## src/rtl/pipeline_pkg.sv

```systemverilog
`default_nettype none
// ============================================================================
// Module   : pipeline_pkg
// Brief    : Shared RV32I pipeline types: NOP encoding, fetch FSM states and
//            the IF/ID register layout.
// Revision : 1.0 - initial release
// ============================================================================
package pipeline_pkg;

   localparam logic [31:0] NOP_INST = 32'h0000_0013;

   typedef enum logic [0:0] {
      RUN   = 1'b0,
      DRAIN = 1'b1
   } fetch_state_e;

   typedef struct packed {
      logic [31:0] inst;
      logic [31:0] pc;
      logic        valid;
   } if_id_t;

endpackage
`default_nettype wire

```

## src/rtl/fetch_stage_if.sv

```systemverilog
`default_nettype none
// ============================================================================
// Module   : fetch_stage_if
// Brief    : Instruction-memory req/gnt/rvalid bus between fetch and memory.
// Revision : 1.0 - initial release
// ============================================================================
interface fetch_stage_if;
   logic        o_imem_req;
   logic [31:0] o_imem_addr;
   logic        i_imem_gnt;
   logic        i_imem_rvalid;
   logic [31:0] i_imem_rdata;

   modport master (
      output o_imem_req, o_imem_addr,
      input  i_imem_gnt, i_imem_rvalid, i_imem_rdata
   );

   modport slave (
      input  o_imem_req, o_imem_addr,
      output i_imem_gnt, i_imem_rvalid, i_imem_rdata
   );
endinterface
`default_nettype wire

```

## src/rtl/fetch_fifo.sv

```systemverilog
`default_nettype none
// ============================================================================
// Module   : fetch_fifo
// Brief    : Synchronous FIFO with push, pop, synchronous clear and occupancy.
// Revision : 1.0 - initial release
// ============================================================================
module fetch_fifo #(
   parameter  int DEPTH = 2,
   parameter  int WIDTH = 32,
   localparam int AW    = $clog2(DEPTH),
   localparam int CW    = AW + 1
) (
   input  wire logic             i_clk,
   input  wire logic             i_rst,
   input  wire logic             i_clr,
   input  wire logic             i_push,
   input  wire logic             i_pop,
   input  wire logic [WIDTH-1:0] i_data,
   output logic      [WIDTH-1:0] o_data,
   output logic      [CW-1:0]    o_count
);

   logic [WIDTH-1:0] r_mem [DEPTH];
   logic [AW-1:0]    r_rd_ptr;
   logic [AW-1:0]    r_wr_ptr;
   logic [CW-1:0]    r_count;
   logic             w_do_push;
   logic             w_do_pop;

   assign w_do_push = i_push && (r_count != CW'(DEPTH));
   assign w_do_pop  = i_pop && (r_count != '0);

   // DEPTH is a power of two, so the pointers wrap on their own.
   always_ff @(posedge i_clk) begin
      if (i_rst || i_clr) begin
         r_rd_ptr <= '0;
         r_wr_ptr <= '0;
         r_count  <= '0;
      end else begin
         if (w_do_push) r_wr_ptr <= r_wr_ptr + 1'b1;
         if (w_do_pop)  r_rd_ptr <= r_rd_ptr + 1'b1;
         r_count <= r_count + CW'(w_do_push) - CW'(w_do_pop);
      end
   end

   always_ff @(posedge i_clk) begin
      if (w_do_push) r_mem[r_wr_ptr] <= i_data;
   end

   assign o_data  = r_mem[r_rd_ptr];
   assign o_count = r_count;

endmodule
`default_nettype wire

```

## src/rtl/fetch_stage.sv

```systemverilog
`default_nettype none
// ============================================================================
// Module   : fetch_stage
// Brief    : RV32I instruction fetch: PC, credit-limited imem requests, fetch
//            buffer and IF/ID register with stall/flush handling.
// Revision : 1.0 - initial release
// ============================================================================
module fetch_stage
   import pipeline_pkg::*;
#(
   parameter logic [31:0] RESET_PC   = 32'h0000_0000,
   parameter int          FIFO_DEPTH = 2
) (
   input  wire logic        i_clk,
   input  wire logic        i_rst,
   input  wire logic        i_stall,
   input  wire logic        i_flush,
   input  wire logic [31:0] i_redirect_pc,
   fetch_stage_if.master    imem,
   output logic      [31:0] o_ID_inst,
   output logic      [31:0] o_ID_pc,
   output logic             o_ID_valid
);

   localparam int CW = $clog2(FIFO_DEPTH) + 1;

   logic [31:0]  r_pc_q;
   logic [CW-1:0] r_out_cnt;
   logic [CW-1:0] r_drop_cnt;
   fetch_state_e r_state;
   if_id_t       r_if_id;

   logic [CW-1:0] w_fifo_count;
   logic [CW-1:0] w_pc_count;
   logic [CW-1:0] w_flush_drop;
   logic [63:0]   w_fifo_head;
   logic [31:0]   w_resp_pc;
   logic          w_req, w_grant, w_rvalid, w_live, w_load;
   logic          w_fifo_empty, w_pop, w_bypass, w_push;

   assign w_req    = !i_rst && !i_flush &&
                     ((r_out_cnt + w_fifo_count) < CW'(FIFO_DEPTH));
   assign w_grant  = w_req && imem.i_imem_gnt;
   assign w_rvalid = imem.i_imem_rvalid;

   // A response landing in a flush cycle belongs to the wrong path.
   assign w_live       = w_rvalid && (r_drop_cnt == '0) && !i_flush;
   assign w_load       = !i_stall || !r_if_id.valid;
   assign w_fifo_empty = (w_fifo_count == '0);
   assign w_pop        = !i_flush && w_load && !w_fifo_empty;
   assign w_bypass     = !i_flush && w_load && w_fifo_empty && w_live;
   assign w_push       = w_live && !w_bypass;
   assign w_flush_drop = r_out_cnt - CW'(w_rvalid);

   fetch_fifo #(.DEPTH(FIFO_DEPTH), .WIDTH(32)) u_pc_fifo (
      .i_clk   (i_clk),
      .i_rst   (i_rst),
      .i_clr   (1'b0),
      .i_push  (w_grant),
      .i_pop   (w_rvalid && (w_pc_count != '0)),
      .i_data  (r_pc_q),
      .o_data  (w_resp_pc),
      .o_count (w_pc_count)
   );

   fetch_fifo #(.DEPTH(FIFO_DEPTH), .WIDTH(64)) u_inst_fifo (
      .i_clk   (i_clk),
      .i_rst   (i_rst),
      .i_clr   (i_flush),
      .i_push  (w_push),
      .i_pop   (w_pop),
      .i_data  ({w_resp_pc, imem.i_imem_rdata}),
      .o_data  (w_fifo_head),
      .o_count (w_fifo_count)
   );

   always_ff @(posedge i_clk) begin
      if (i_rst) begin
         r_pc_q        <= RESET_PC;
         r_out_cnt     <= '0;
         r_drop_cnt    <= '0;
         r_state       <= RUN;
         r_if_id.inst  <= NOP_INST;
         r_if_id.pc    <= '0;
         r_if_id.valid <= 1'b0;
      end else begin
         assert (!(w_rvalid && (r_out_cnt == '0)));
         r_out_cnt <= r_out_cnt + CW'(w_grant) - CW'(w_rvalid);
         if (i_flush) begin
            r_pc_q        <= i_redirect_pc & ~32'h3;
            r_drop_cnt    <= w_flush_drop;
            r_state       <= (w_flush_drop != '0) ? DRAIN : RUN;
            r_if_id.inst  <= NOP_INST;
            r_if_id.valid <= 1'b0;
         end else begin
            if (w_grant) r_pc_q <= r_pc_q + 32'd4;
            if ((r_state == DRAIN) && w_rvalid) begin
               r_drop_cnt <= r_drop_cnt - 1'b1;
               if (r_drop_cnt == CW'(1)) r_state <= RUN;
            end
            if (w_load) begin
               if (w_pop) begin
                  r_if_id.pc    <= w_fifo_head[63:32];
                  r_if_id.inst  <= w_fifo_head[31:0];
                  r_if_id.valid <= 1'b1;
               end else if (w_bypass) begin
                  r_if_id.pc    <= w_resp_pc;
                  r_if_id.inst  <= imem.i_imem_rdata;
                  r_if_id.valid <= 1'b1;
               end else begin
                  r_if_id.inst  <= NOP_INST;
                  r_if_id.valid <= 1'b0;
               end
            end
         end
      end
   end

   assign imem.o_imem_req  = w_req;
   assign imem.o_imem_addr = r_pc_q;
   assign o_ID_inst        = r_if_id.inst;
   assign o_ID_pc          = r_if_id.pc;
   assign o_ID_valid       = r_if_id.valid;

endmodule
`default_nettype wire
```

## src/flat_wrapper.sv

```systemverilog
// flat-port wrapper written by rule: the top's interface ports become plain ports
module fetch_stage_flat import pipeline_pkg::*;
#(
   parameter logic [31:0] RESET_PC   = 32'h0000_0000,
   parameter int          FIFO_DEPTH = 2
)
  (i_clk, i_rst, i_stall, i_flush, i_redirect_pc, o_ID_inst, o_ID_pc, o_ID_valid, imem_o_imem_req, imem_o_imem_addr, imem_i_imem_gnt, imem_i_imem_rvalid, imem_i_imem_rdata);
  fetch_stage_if imem_i ();
  input  wire logic i_clk;
  input  wire logic i_rst;
  input  wire logic i_stall;
  input  wire logic i_flush;
  input  wire logic [31:0] i_redirect_pc;
  output logic      [31:0] o_ID_inst;
  output logic      [31:0] o_ID_pc;
  output logic o_ID_valid;
  output wire logic [$bits(imem_i.o_imem_req)-1:0] imem_o_imem_req;
  output wire logic [$bits(imem_i.o_imem_addr)-1:0] imem_o_imem_addr;
  input wire logic [$bits(imem_i.i_imem_gnt)-1:0] imem_i_imem_gnt;
  input wire logic [$bits(imem_i.i_imem_rvalid)-1:0] imem_i_imem_rvalid;
  input wire logic [$bits(imem_i.i_imem_rdata)-1:0] imem_i_imem_rdata;
  assign imem_o_imem_req = imem_i.o_imem_req;
  assign imem_o_imem_addr = imem_i.o_imem_addr;
  assign imem_i.i_imem_gnt = imem_i_imem_gnt;
  assign imem_i.i_imem_rvalid = imem_i_imem_rvalid;
  assign imem_i.i_imem_rdata = imem_i_imem_rdata;
  fetch_stage #(.RESET_PC(RESET_PC), .FIFO_DEPTH(FIFO_DEPTH)) u_core (.i_clk(i_clk), .i_rst(i_rst), .i_stall(i_stall), .i_flush(i_flush), .i_redirect_pc(i_redirect_pc), .imem(imem_i), .o_ID_inst(o_ID_inst), .o_ID_pc(o_ID_pc), .o_ID_valid(o_ID_valid));
endmodule
```

## config.mk

```make
export PLATFORM = ihp-sg13g2
export DESIGN_NAME = fetch_stage_flat
export DESIGN_NICKNAME = d
export VERILOG_FILES = /design/src/rtl/pipeline_pkg.sv /design/src/rtl/fetch_stage_if.sv /design/src/rtl/fetch_fifo.sv /design/src/rtl/fetch_stage.sv /design/src/flat_wrapper.sv
export SDC_FILE = /design/constraint.sdc
export NUM_CORES = 1
export LEC_CHECK = 0
export ABC_AREA = 0
export BUFFER_PORTS_ARGS = -buffer_cell sg13g2_buf_1
export CAP_MARGIN = 20
export CORE_MARGIN = 20
export CORE_UTILIZATION = 55
export DETAILED_ROUTE_END_ITERATION = 6
export PLACE_DENSITY = 0.82
export RECOVER_POWER = 50
export SLEW_MARGIN = 20
export SYNTH_ARGS = -nofsm -noshare
export SYNTH_HDL_FRONTEND = slang
export SYNTH_SLANG_ARGS = --single-unit
```

## constraint.sdc

```tcl
create_clock -name i_clk -period 1.5 [get_ports i_clk]
set_input_delay 0.3 -clock i_clk [delete_from_list [all_inputs] [get_ports i_clk]]
set_output_delay 0.3 -clock i_clk [all_outputs]
set_load 0.02 [all_outputs]
```

Yosys cells after proc, flatten, opt, wreduce, memory -nomap -nowiden

Memory sizes are Yosys's and may differ from the RTL's. A register that Yosys moved wholly into a read port is not among the register bits.
Index checks and enable logic that the tools add are counted.

Bits in latches: 0
Output and inout port bits: 98
Input bits: 70
Logic and storage cells: 91
Memories kept: 2
Bits in writable memories: 192
Bits in registers: 110
ROM bits: 0

Add/sub/neg operators: 14
Muxes and demuxes: 20
Bitwise operators: 1
Multipliers: 0
Eq/ne operators: 3
Divide/modulo/power cells: 0
Reduce and logical (&&, ||, !) cells: 36
Shift operators: 0
Order comparisons: 1

Memory list:

| name                     | words | width | rd ports | clocked after Yosys merged registers in | wr ports | line             | RTL |
|---|---|---|---|---|---|---|---|
| u_core.u_inst_fifo.r_mem | 2     | 64    | 1        | 1                                       | 1        | fetch_fifo.sv:23 | `logic [WIDTH-1:0] r_mem [DEPTH];` |
| u_core.u_pc_fifo.r_mem   | 2     | 32    | 1        | 1                                       | 1        | fetch_fifo.sv:23 |  |

Operators by type and width:

| cell                                                                | count |
|---|---|
| 32-bit 2-to-1 mux                                                   | 4 |
| 65-bit 2-to-1 mux                                                   | 1 |
| 32-bit by 3-bit adder with 32-bit output (second input constant)    | 1 |
| 1-bit logical AND                                                   | 16 |
| 2-bit nonzero test                                                  | 7 |
| 1-bit 2-to-1 mux                                                    | 13 |
| 2-bit by 1-bit subtractor with 2-bit output                         | 4 |
| 2-bit by 1-bit adder with 2-bit output                              | 3 |
| 1-bit zero test                                                     | 6 |
| 1-bit adder (second input constant)                                 | 4 |
| 2-bit zero test                                                     | 2 |
| 2-bit 2-to-1 mux                                                    | 2 |
| 2-bit inequality test (second input constant)                       | 2 |
| 3-bit AND reduction                                                 | 1 |
| 2-bit adder                                                         | 1 |
| 2-bit by 1-bit == test with 1-bit output (second input constant)    | 1 |
| 1-bit logical OR                                                    | 2 |
| 2-bit < comparator (second input constant)                          | 1 |
| 2-bit AND reduction                                                 | 1 |
| 2-bit OR reduction                                                  | 1 |
| 2-bit by 1-bit subtractor with 2-bit output (second input constant) | 1 |
| 1-bit inverter                                                      | 1 |

Longest topological paths before layout

Gate-level depths: netlist of the first run.

Depth after elaboration: 10
Mapped depth: 9
Depth with buffers taken out: 5

Cells and area by module

From an unflattened synthesis of the first run, not the netlist that was laid out.

Cells, all modules: 1200
Area total of the unflattened synthesis: 26409.3 sq um

By module, submodules not included:

| module                          | sequential area each (sq um) | times used | cells an instance | area each (sq um) |
|---|---|---|---|---|
| fetch_fifo (u_core.u_inst_fifo) | 6515.5                       | 1          | 374               | 10839.2 |
| fetch_stage                     | 4898.9                       | 1          | 625               | 10005.3 |
| fetch_fifo (u_core.u_pc_fifo)   | 3380.2                       | 1          | 201               | 5564.8 |

Least setup slack after synthesis of the first run

Ideal clock, no wire load.

Kind: register to register
Start: register u_core.r_pc_q[8], in the netlist u_core.imem.o_imem_addr[8]
End: register u_core.r_pc_q[27], in the netlist u_core.imem.o_imem_addr[27]
Setup slack: 0.131 ns
Arrival time: 1.251 ns
Required time: 1.381 ns
Stages on the path, launching flop included: 10
Path buffers: 4
Setup time: 0.119 ns
Period minus slack after synthesis: 1.369 ns
Cells stage by stage: dfrbpq_1 buf_2 and4_1 buf_2 and4_1 buf_2 nand3_1 buf_2 or4_1 nand3_1

Word-level cells in the longest chain between the ends: 3

Ends and longest elaborated chain:

| element                                  | line              | RTL |
|---|---|---|
| start: declaration                       | fetch_stage.sv:27 | `logic [31:0] r_pc_q;` |
| start signal: assignment                 | fetch_stage.sv:90 | `r_pc_q <= i_redirect_pc & ~32'h3;` |
| start signal: assignment                 | fetch_stage.sv:96 | `if (w_grant) r_pc_q <= r_pc_q + 32'd4;` |
| 32-bit by 3-bit adder with 32-bit output | fetch_stage.sv:96 |  |
| 32-bit 2-to-1 mux                        | fetch_stage.sv:96 |  |
| 32-bit 2-to-1 mux                        | fetch_stage.sv:89 | `if (i_flush) begin` |

No other way between the ends. The select of a mux whose other input is x is not followed.
A chain may end at the register's enable or synchronous reset.

Final worst setup path of the first run

Start: register u_core.u_inst_fifo.r_count[1], in the netlist u_core.u_inst_fifo.o_count[1]
End: memory u_core.u_pc_fifo.r_mem[2][2], in the netlist u_core.u_pc_fifo.r_mem[1][2]

Word-level cells in the longest chain between the ends: 7

Ends and longest elaborated chain:

| element                                | line              | RTL |
|---|---|---|
| start: declaration                     | fetch_fifo.sv:26  | `logic [CW-1:0] r_count;` |
| start signal: assignment               | fetch_fifo.sv:42  | `r_count <= r_count + CW'(w_do_push) - CW'(w_do_pop);` |
| 2-bit adder                            | fetch_stage.sv:42 | `((r_out_cnt + w_fifo_count) < CW'(FIFO_DEPTH));` |
| 2-bit < comparator                     | fetch_stage.sv:42 |  |
| 1-bit logical AND                      | fetch_stage.sv:41 | `assign w_req = !i_rst && !i_flush &&` |
| 1-bit logical AND                      | fetch_stage.sv:43 | `assign w_grant = w_req && imem.i_imem_gnt;` |
| 1-bit logical AND                      | fetch_fifo.sv:30  | `assign w_do_push = i_push && (r_count != CW'(DEPTH));` |
| 1-bit 2-to-1 mux                       | fetch_fifo.sv:47  | `if (w_do_push) r_mem[r_wr_ptr] <= i_data;` |
| 1-bit 2-to-1 mux (not written as such) | fetch_fifo.sv:47  |  |
| end: declaration                       | fetch_fifo.sv:23  |  |

No other way between the ends.

==> impl_metrics.yaml, run 1 <==
status:
  outcome: "finished clean"
logic_synthesis:
  synth_area_leaders: "sg13g2_dfrbpq_1 (57%), sg13g2_mux2_1 (20%), sg13g2_a21oi_1 (4.4%), sg13g2_nor2_1 (2.7%), sg13g2_buf_1 (2.2%)"
  post_synth_inst_count: 1208
  netlist_top_cells_count: "sg13g2_dfrbpq_1 (292), sg13g2_mux2_1 (277), sg13g2_a21oi_1 (121)"
  ys_ff_latch: 292
  synth_top_area_cell: "sg13g2_dfrbpq_1"
  ys_warn_count: 1
  synth_cell_type_count: 32
  ys_flop_type: "sg13g2_dfrbpq_1"
  synth_seq_area_share_pct: 56.9
  yosysTopAreaCellShare_pct: 56.9
  avgSynthCellArea_um2: 20.8
  synthesis.area_um2: 25200
  yosysMostFrequentCell: "sg13g2_dfrbpq_1"
layout:
  num-nets-final: 1853
  final_core_util_pct: 70.3
  areaGrowthSynthToFinish_pct: 24.2
  antennaDiodeCount: 0
  post_route_cells_drive_above_1_share_pct: 5.77
sta:
  slew_violations: 0
  clock.fmax_ghz: 0.690
  rsz_0062_raised_after_global_routing: "yes"
  fin_worst_skew_ns: 0.0113
  transition_at_the_pin_with_the_smallest_max_transition_slack_ns: 0.276
  totalNegativeSetupSlack_ns: 0
  report.final.setup_viol: 0
  period_needed_ns: 1.45
  drv_fanout: 0
  final.period_utilization_pct: 96.7
  slew-limit-headroom_pct: 89.0
  finalHoldViolCount: 0
global_routing:
  gr-usage-all-layers_pct: 9.67
  grt_first_pass_wirelength_um: 74600
  grt_pass1_vias: 10500
  grt_max_degree: 9
  global_route.overflow_total: 0
  initial_antenna_violation_count: 0
clock_tree:
  worst_setup_hold_path_clk_slew_ns: 0.03
  worst_skew_pair.late_latency_ns: 0.30
  cts_tree: "done"
  clock_sinks: 292
  cts-hold-fix-buffers: 0
  htree_num_levels: 3
  deepest_clock_path_buffer_count: 3
  root_buffer: "sg13g2_buf_8"
  cts_made_buffers: 46
worst_setup_path:
  critical_path_peak_fanout: 8
  reg_to_reg_setup_timing_slack_ns: 0.05
  reg2reg_from: "u_core.u_inst_fifo.o_count[1]"
  worst-endpoint-required_ns: 1.67
  critical_path.startpoint: "u_core.u_inst_fifo.o_count[1]"
  end_kind: "register"
  timing.reg2reg.worst_path_depth: 8
  critPathArrivalTime_ns: 1.62
  crit_type: "register to register"
  worst_setup_path_start_kind: "register"
  r2r_end: "u_core.u_pc_fifo.r_mem[1][2]"
route:
  drc: 0
  via_count: 10000
  route.final.wire_length_um: 47900
  detail_routed_net_length_per_standard_cell_um: 26.8
  drt_pass1_iterations: 5
  detail-route-antenna-nets: 0
  drtIter0Drc: 483
  viasPerCell: 5.61
place:
  gp_routability_congestion: 0.533
  dpl.hpwl_um: 36800
  buffer_ports.inserted: 161
floorplanning:
  die_w_um: 254
  ioPinCount: 168
  rows: 55
  core_region_area_um2: 44400
  fp.dieH_um: 254
  starting_density_of_the_core_pct: 56.6
  die_area_um2: 64400
  taps: 0
run:
  max_cap_viol_count: 0
power:
  power.share.clock_pct: 31.3
  cellInternalPower_mw: 17.4
  vdd_drop_max_mv: 10.2
  power.leakage_nw: 1040
  power-per-cell-area_nw_per_um2: 671
  p_comb_share_pct: 9.7
  switch_pwr_mw: 3.56
  seq_power_share_pct: 59.0
  netSwitchingFraction_pct: 17.0
worst_hold_path:
  hold_crit_endpoint: "u_core.imem.o_imem_addr[23]"
  worstHoldStart: "i_redirect_pc[23]"
  min-delay-path-class: "primary input to register"
  worstHoldPathCells: 3
==> critical path, stage by stage, from the launching register on <==
cell             delay [ns]
sg13g2_dfrbpq_2        0.19
sg13g2_xor2_1          0.15
sg13g2_xnor2_1         0.17
sg13g2_buf_2           0.13
sg13g2_nor3_2          0.12
sg13g2_nand3b_1        0.19
sg13g2_buf_4           0.15
sg13g2_buf_16          0.09
sg13g2_mux2_1          0.14
==> through the flow <==
stage / hold WS (ns) / cell area [um2] / instances / worst slack (ns) / total power, mW
floorplan: 0.295 / 27300 / 1502 / 0.131 / 13.8
global placement: 0.280 / 29100 / 1721 / -0.0689 / 14.3
detailed placement: 0.285 / 29100 / 1721 / -0.0813 / 14.4
CTS: 0.166 / 31100 / 1772 / 0.00875 / 21.0
global route: 0.170 / 31200 / 1785 / -0.0462 / 21.5
finish: 0.187 / 31200 / 1785 / 0.0502 / 21.0
==> sequential cells by signal, indices dropped and copies added (netlist names), named ones only <==
name / cells
u_core.imem.o_imem_addr: 30
u_core.u_pc_fifo.o_count: 2
u_core.u_pc_fifo.r_mem: 60
u_core.o_ID_valid: 1
u_core.u_inst_fifo.r_mem: 124
u_core.u_inst_fifo.r_rd_ptr: 1
u_core.r_out_cnt: 2
u_core.r_state: 1
u_core.u_inst_fifo.o_count: 2
u_core.u_inst_fifo.r_wr_ptr: 1
u_core.r_drop_cnt: 2
u_core.o_ID_inst: 32
u_core.u_pc_fifo.r_rd_ptr: 1
u_core.o_ID_pc: 30
u_core.u_pc_fifo.r_wr_ptr: 1
==> final cells by class <==
| cell class | instances | area [um2] |
|---|---|---|
| Clock buffer | 49 | 2030 |
| Clock inverter | 1 | 10.9 |
| Fill cell | 1920 | 13200 |
| Inverter | 14 | 76.2 |
| Multi-Input combinational cell | 787 | 9800 |
| Sequential cell | 292 | 14300 |
| Tie cell | 296 | 2150 |
| Timing Repair Buffer | 346 | 2860 |
==> placed cells by master (no fill, tap or decap), types with 29 or more instances in the layout <==
master,netlist,routed
sg13g2_a21oi_1,121,121
sg13g2_a22oi_1,29,29
sg13g2_buf_1,76,303
sg13g2_buf_16,0,43
sg13g2_dfrbpq_1,292,290
sg13g2_mux2_1,277,277
sg13g2_nand2_1,50,50
sg13g2_nor2_1,94,93
sg13g2_nor2b_1,36,36
sg13g2_o21ai_1,43,43
sg13g2_tiehi,1,292
==> repair_timing <==
action	CTS	global route
pin swaps	2	7
endpoints found under the setup margin	2	39
resized for setup	3	15
setup buffers	1	13
==> how the worst max path moves through the flow <==
| stage | slack [ns] | depth (start not counted) | end |
|---|---|---|---|
| floorplan | 0.13 | 9 | u_core.imem.o_imem_addr[27] |
| finish | 0.05 | 8 | u_core.u_pc_fifo.r_mem[1][2] |
| global route | -0.05 | 12 | u_core.imem.o_imem_addr[2] |
| CTS | 0.009 | 8 | u_core.u_pc_fifo.r_mem[1][2] |
| global placement | -0.07 | 9 | u_core.u_pc_fifo.r_mem[1][8] |
| detailed placement | -0.08 | 9 | u_core.u_pc_fifo.r_mem[1][2] |
==> layer usage <==
| metal | GRT usage, % | up-vias | routed length, um |
|---|---|---|---|
| Metal4 | 0.134 | 0 | 998 |
| Metal2 | 24.7 | 4502 | 26800 |
| Metal5 | 0 | - | 0 |
| Metal3 | 14.9 | 177 | 20200 |
| Metal1 | - | 5327 | - |
==> power by group through the flow <==
| stage | registers, mW | logic (mW) | clock network, mW |
|---|---|---|---|
| final | 12.4 | 2.04 | 6.55 |
| after global routing | 12.4 | 2.24 | 6.86 |
| after floorplan | 12.4 | 1.47 | 0 |
| after CTS | 12.4 | 2.02 | 6.59 |
| after detailed placement | 12.4 | 1.99 | 0 |
| after global placement | 12.4 | 1.93 | 0 |
==> cell families (layout without fill, tap and decap cells) <==
family	Yosys count	after routing	synth area share, %
AO/OA/AOI/OAI	202	202	7.67
XOR/XNOR	24	24	1.39
buffers and inverters	127	410	4.28
flip-flops	292	292	56.9
multiplexers	277	277	20.0
other	2	296	0.0577
AND/OR/NAND/NOR	284	284	9.75
Power figures use the tool's default switching activity.
==> run 2, diff against run 1 <==
--- a/config.mk
+++ b/config.mk
@@ -7,11 +7,11 @@
 export LEC_CHECK = 0
 export ABC_AREA = 0
 export BUFFER_PORTS_ARGS = -buffer_cell sg13g2_buf_1
-export CAP_MARGIN = 20
+export CAP_MARGIN = 10
 export CORE_MARGIN = 20
 export CORE_UTILIZATION = 55
 export DETAILED_ROUTE_END_ITERATION = 6
-export PLACE_DENSITY = 0.82
+export PLACE_DENSITY = 0.78
 export RECOVER_POWER = 50
 export SLEW_MARGIN = 20
 export SYNTH_ARGS = -nofsm -noshare
==> impl_metrics.yaml, run 2 (synthesized netlist as in run 1, its figures left out) <==
status:
  outcome: "finished clean"
sta:
  worst_slack_ns: 0.0699
  final.period_utilization_pct: 95.3
  slew-limit-headroom_pct: 84.9
  rsz_0062_raised_after_global_routing: "yes"
  clock.fmax_ghz: 0.699
  fin_worst_skew_ns: 0.00918
  slew_violations: 0
  period_needed_ns: 1.43
  transition_at_the_pin_with_the_smallest_max_transition_slack_ns: 0.380
  report.final.setup_viol: 0
  finalHoldViolCount: 0
  drv_fanout: 0
floorplanning:
  core_region_area_um2: 44400
  taps: 0
  starting_density_of_the_core_pct: 56.6
  die_area_um2: 64400
  fp.dieH_um: 254
  die_w_um: 254
  rows: 55
  ioPinCount: 168
worst_hold_path:
  min-delay-path-class: "primary input to register"
power:
  totalPowerFinal_mw: 20.9
  vdd_drop_max_mv: 9.23
  power-per-cell-area_nw_per_um2: 671
  power.leakage_nw: 1030
global_routing:
  initial_antenna_violation_count: 0
  gr-usage-all-layers_pct: 9.49
  grt_first_pass_wirelength_um: 72900
  grt_max_degree: 9
  grt_pass1_vias: 10300
  global_route.overflow_total: 0
worst_setup_path:
  critPathArrivalTime_ns: 1.13
  slowest_delay_ns: 0.21
  worst-endpoint-required_ns: 1.20
  worst_setup_path_start_kind: "register"
  critical_path_peak_fanout: 3
  crit_chain: "xor2_1 -> xnor2_1 -> buf_1 -> nor2_2 -> buf_2"
  end_kind: "output port"
  critPathSlowestCell: "sg13g2_xnor2_1"
  crit_type: "register to output port"
place:
  gp_routability_congestion: 0.539
  dpl.hpwl_um: 36500
  detailedPlace.worstSlack_ns: -0.0376
  buffer_ports.inserted: 161
clock_tree:
  worst_setup_hold_path_clk_slew_ns: 0.03
  cts_made_buffers: 46
  cts-hold-fix-buffers: 0
  clock_sinks: 292
  root_buffer: "sg13g2_buf_8"
  cts_tree: "done"
  worst_skew_pair.late_latency_ns: 0.30
  deepest_clock_path_buffer_count: 3
  htree_num_levels: 3
layout:
  post_route_cells_drive_above_1_share_pct: 6.44
  area_taken_by_multi_input_logic_gates_um2: 9790
  areaGrowthSynthToFinish_pct: 24.1
  num-nets-final: 1839
  final_core_util_pct: 70.3
  nFillCells: 1952
  layout_commonest_cell: "sg13g2_tiehi"
  largest_reg_flops: 124
  antennaDiodeCount: 0
  ff_latch_area_um2: 14300
  registers.top_by_ff_count: "u_core.u_inst_fifo.r_mem"
  mostFrequentLayoutCells: "sg13g2_tiehi (292), sg13g2_dfrbpq_1 (291), sg13g2_mux2_1 (277)"
route:
  drtIter0Drc: 503
  drc: 0
  detail-route-antenna-nets: 0
  route.final.wire_length_um: 47000
  drt_pass1_iterations: 4
  via_count: 9808
  viasPerCell: 5.54
  detail_routed_net_length_per_standard_cell_um: 26.5
run:
  max_cap_viol_count: 0
## run 2: changes by cell type in the layout (fill, tap and decap cells not counted), sizes merged
cell,change
buf,-14
## run 2: path summary, 6_finish.rpt
check / from / endpoint / slack [ns] / depth (start not counted)
worst max-delay path: u_core.r_out_cnt[1] / imem_o_imem_req / 0.07 / 5
worst min register to register: u_core.o_ID_inst[28] / u_core.o_ID_inst[28] / 0.28 / 2
worst max register to register: u_core.r_out_cnt[1] / u_core.u_pc_fifo.r_mem[1][9] / 0.08 / 8
worst min-delay path: i_redirect_pc[23] / u_core.imem.o_imem_addr[23] / 0.18 / 3
## run 2: critical path, delay by kind of cell, from the launching register on
kind                      cells  cell delay [ns]
and+or+nand+nor               1             0.04
buffers and inverters         2             0.23
xor gates and xnor gates      2             0.37
DFF                           1             0.19
## run 2: repair_timing
item                                    4_1_cts  5_1_grt
resized for setup                             1        9
endpoints found under the setup margin        3       14
pin swaps                                     2        5
setup buffers                                 1        3
## run 2: per-layer routing
metal	part of all wire, %	wire [um]	GRT usage [%]	vias up
Metal1	-	-	-	5291
Metal4	1.8	843	0.0402	0
Metal3	44	20600	15.1	153
Metal2	54	25500	23.8	4364
Metal5	0	0	0	-
## run 2: report_power, final
group	internal [mW]	switching (mW)
clock	4.31	2.25
combinational	1.11	0.904
sequential	12.0	0.382
## run 2: layout make-up
cell class / count / share of cell area (%)
Clock inverter: 1 / 0.0349
Sequential cell: 292 / 45.8
Tie cell: 296 / 6.88
Clock buffer: 49 / 6.49
Inverter: 14 / 0.244
Timing Repair Buffer: 332 / 9.12
Multi-Input combinational cell: 787 / 31.4
## run 2: stage by stage
stage | instance area, um2 | hold WS, ns | std cells | setup TNS [ns]
2_1_floorplan | 27300 | 0.295 | 1502 | 0
3_3_place_gp | 29200 | 0.278 | 1717 | -0.174
3_5_place_dp | 29200 | 0.282 | 1717 | -0.282
4_1_cts | 31200 | 0.155 | 1768 | 0
5_1_grt | 31200 | 0.149 | 1771 | -0.326
6_report | 31200 | 0.182 | 1771 | 0
==> run 3, diff against run 2 <==
--- a/config.mk
+++ b/config.mk
@@ -5,7 +5,7 @@
 export SDC_FILE = /design/constraint.sdc
 export NUM_CORES = 1
 export LEC_CHECK = 0
-export ABC_AREA = 0
+export ABC_AREA = 1
 export BUFFER_PORTS_ARGS = -buffer_cell sg13g2_buf_1
 export CAP_MARGIN = 10
 export CORE_MARGIN = 20
==> impl_metrics.yaml, run 3 <==
status:
  outcome: "complete, but fails checks"
  failed_checks: "setup timing"
sta:
  worst_slack_ns: -0.685
  slew_violations: 0
  period_needed_ns: 2.19
  rsz_0062_raised_after_global_routing: "yes"
  drv_fanout: 0
  finalHoldViolCount: 0
  fin_hold_ws_ns: 0.184
  report.final.setup_viol: 15
  transition_at_the_pin_with_the_smallest_max_transition_slack_ns: 0.302
  final.period_utilization_pct: 146
  clock.fmax_ghz: 0.458
  fin_worst_skew_ns: 0.0115
  slew-limit-headroom_pct: 88.0
route:
  viasPerCell: 5.44
  drt_pass1_iterations: 4
  drtIter0Drc: 589
  detail-route-antenna-nets: 0
  via_count: 11300
  route.final.wire_length_um: 46700
  detail_routed_net_length_per_standard_cell_um: 22.4
  drc: 0
layout:
  layout_commonest_cell: "sg13g2_buf_1"
  final_core_util_pct: 72.1
  areaGrowthSynthToFinish_pct: 29.2
  finalInstanceArea_um2: 31500
  mostFrequentLayoutCells: "sg13g2_buf_1 (327), sg13g2_tiehi (292), sg13g2_dfrbpq_1 (289)"
  post_route_cells_drive_above_1_share_pct: 7.28
  num-nets-final: 2155
  registers.top_by_ff_count: "u_core.u_inst_fifo.r_mem"
  antennaDiodeCount: 0
  largest_reg_flops: 124
floorplanning:
  ioPinCount: 168
  rows: 55
  fp.dieH_um: 251
  core_region_area_um2: 43700
  die_area_um2: 62800
  starting_density_of_the_core_pct: 55.8
  taps: 0
  die_w_um: 251
clock_tree:
  htree_num_levels: 3
  deepest_clock_path_buffer_count: 3
  clock_sinks: 292
  root_buffer: "sg13g2_buf_8"
  worst_setup_hold_path_clk_slew_ns: 0.02
  cts_made_buffers: 46
  cts-hold-fix-buffers: 0
  cts_tree: "done"
  worst_skew_pair.late_latency_ns: 0.31
logic_synthesis:
  avgSynthCellArea_um2: 16.9
  ys_warn_count: 1
  ys_flop_type: "sg13g2_dfrbpq_1"
  synth_area_leaders: "sg13g2_dfrbpq_1 (59%), sg13g2_nand2_1 (7.3%), sg13g2_a21oi_1 (6.7%), sg13g2_o21ai_1 (5.4%), sg13g2_mux2_1 (4.4%)"
  yosysTopAreaCellShare_pct: 58.6
  synth_cell_type_count: 25
  synthesis.area_um2: 24400
  post_synth_inst_count: 1444
  netlist_top_cells_count: "sg13g2_dfrbpq_1 (292), sg13g2_nand2_1 (244), sg13g2_a21oi_1 (179)"
  yosysMostFrequentCell: "sg13g2_dfrbpq_1"
  ys_ff_latch: 292
  synth_seq_area_share_pct: 58.6
  synth_top_area_cell: "sg13g2_dfrbpq_1"
worst_hold_path:
  min-delay-path-class: "primary input to register"
power:
  totalPowerFinal_mw: 22.3
  power-per-cell-area_nw_per_um2: 706
  vdd_drop_max_mv: 9.89
  power.leakage_nw: 968
  netSwitchingFraction_pct: 19.0
  cellInternalPower_mw: 18.0
  power.share.clock_pct: 29.3
  seq_power_share_pct: 58.8
  p_comb_share_pct: 11.8
  switch_pwr_mw: 4.24
worst_setup_path:
  end_kind: "register"
  worst_setup_path_start_kind: "register"
  critPathArrivalTime_ns: 2.36
  critical_path_peak_fanout: 6
  worst-endpoint-required_ns: 1.67
  crit_type: "register to register"
global_routing:
  grt_first_pass_wirelength_um: 74000
  global_route.overflow_total: 0
  grt_pass1_vias: 11600
  initial_antenna_violation_count: 0
  gr-usage-all-layers_pct: 9.76
  grt_max_degree: 9
place:
  dpl.hpwl_um: 36400
  gp_routability_congestion: 0.539
  placed_area_um2: 29400
  buffer_ports.inserted: 161
run:
  max_cap_viol_count: 0
==> run 3: power groups by stage <==
| stage | Combinational [mW] | Clock, mW | Sequential [mW] |
|---|---|---|---|
| global route | 2.97 | 6.85 | 13.2 |
| floorplan | 1.73 | 0 | 13.1 |
| CTS | 2.62 | 6.58 | 13.1 |
| finish | 2.63 | 6.53 | 13.1 |
| global placement | 2.47 | 0 | 13.1 |
| detailed placement | 2.58 | 0 | 13.2 |
==> run 3: worst max-delay path, cell delays in order (launching register included) <==
cell	delay, ns
sg13g2_dfrbpq_2	0.18
sg13g2_nand3_1	0.11
sg13g2_nor3_2	0.12
sg13g2_nand4_1	0.18
sg13g2_nor3_2	0.11
sg13g2_nand4_1	0.12
sg13g2_buf_4	0.11
sg13g2_nor3_2	0.10
sg13g2_nand4_1	0.18
sg13g2_nor3_2	0.11
sg13g2_nand4_1	0.18
sg13g2_nor3_2	0.13
sg13g2_buf_8	0.11
sg13g2_nand3_1	0.10
sg13g2_nand2_1	0.05
sg13g2_nand3_1	0.10
sg13g2_a21oi_2	0.07
==> run 3: layout make-up <==
cell class	instances	area [um2]
Tie cell	296	2150
Multi-Input combinational cell	936	8760
Inverter	110	610
Clock buffer	49	2030
Timing Repair Buffer	403	3660
Clock inverter	1	10.9
Fill cell	1922	12200
Sequential cell	292	14300
==> run 3: cell families after synthesis <==
kind of cell    count (synthesis)  synth area share [%]
compound gates                402                  15.8
flops                         292                  58.6
other cells                     2                0.0595
xor+xnor                       12                 0.714
simple gates                  463                  14.8
buf+inv                       214                  5.61
mux                            59                  4.39
==> run 3: path summary, 6_finish.rpt <==
| kind | startpoint | end | slack, ns | cells past startpoint |
|---|---|---|---|---|
| hold / removal | imem_i_imem_rdata[8] | u_core.u_inst_fifo.r_mem[0][8] | 0.18 | 3 |
| hold reg to reg | u_core.u_pc_fifo.r_mem[0][17] | u_core.u_pc_fifo.r_mem[0][17] | 0.29 | 2 |
| setup reg to reg | u_core.imem.o_imem_addr[4] | u_core.imem.o_imem_addr[30] | -0.69 | 16 |
| setup / recovery | u_core.imem.o_imem_addr[4] | u_core.imem.o_imem_addr[30] | -0.69 | 16 |
==> run 3: repair_timing <==
| item | CTS | global route |
|---|---|---|
| endpoints found under the setup margin | 16 | 126 |
| setup buffers | 7 | 8 |
| pin swaps | 1 | 8 |
| resized for setup | 5 | 28 |
==> run 3: routing by layer <==
metal | GRT usage, % | routed length [um]
Metal5 | 0 | 0
Metal2 | 24.4 | 24800
Metal3 | 15.5 | 21000
Metal4 | 0.0210 | 966
==> run 3: through the flow <==
stage,setup TNS (ns),cells,setup slack [ns]
final,-6.69,2087,-0.685
after global routing,-25.91,2087,-0.887
after CTS,-6.61,2081,-0.710
after detailed placement,-15.31,2024,-0.720
after global placement,-9.09,2024,-0.556
after floorplan,-7.68,1738,-0.835
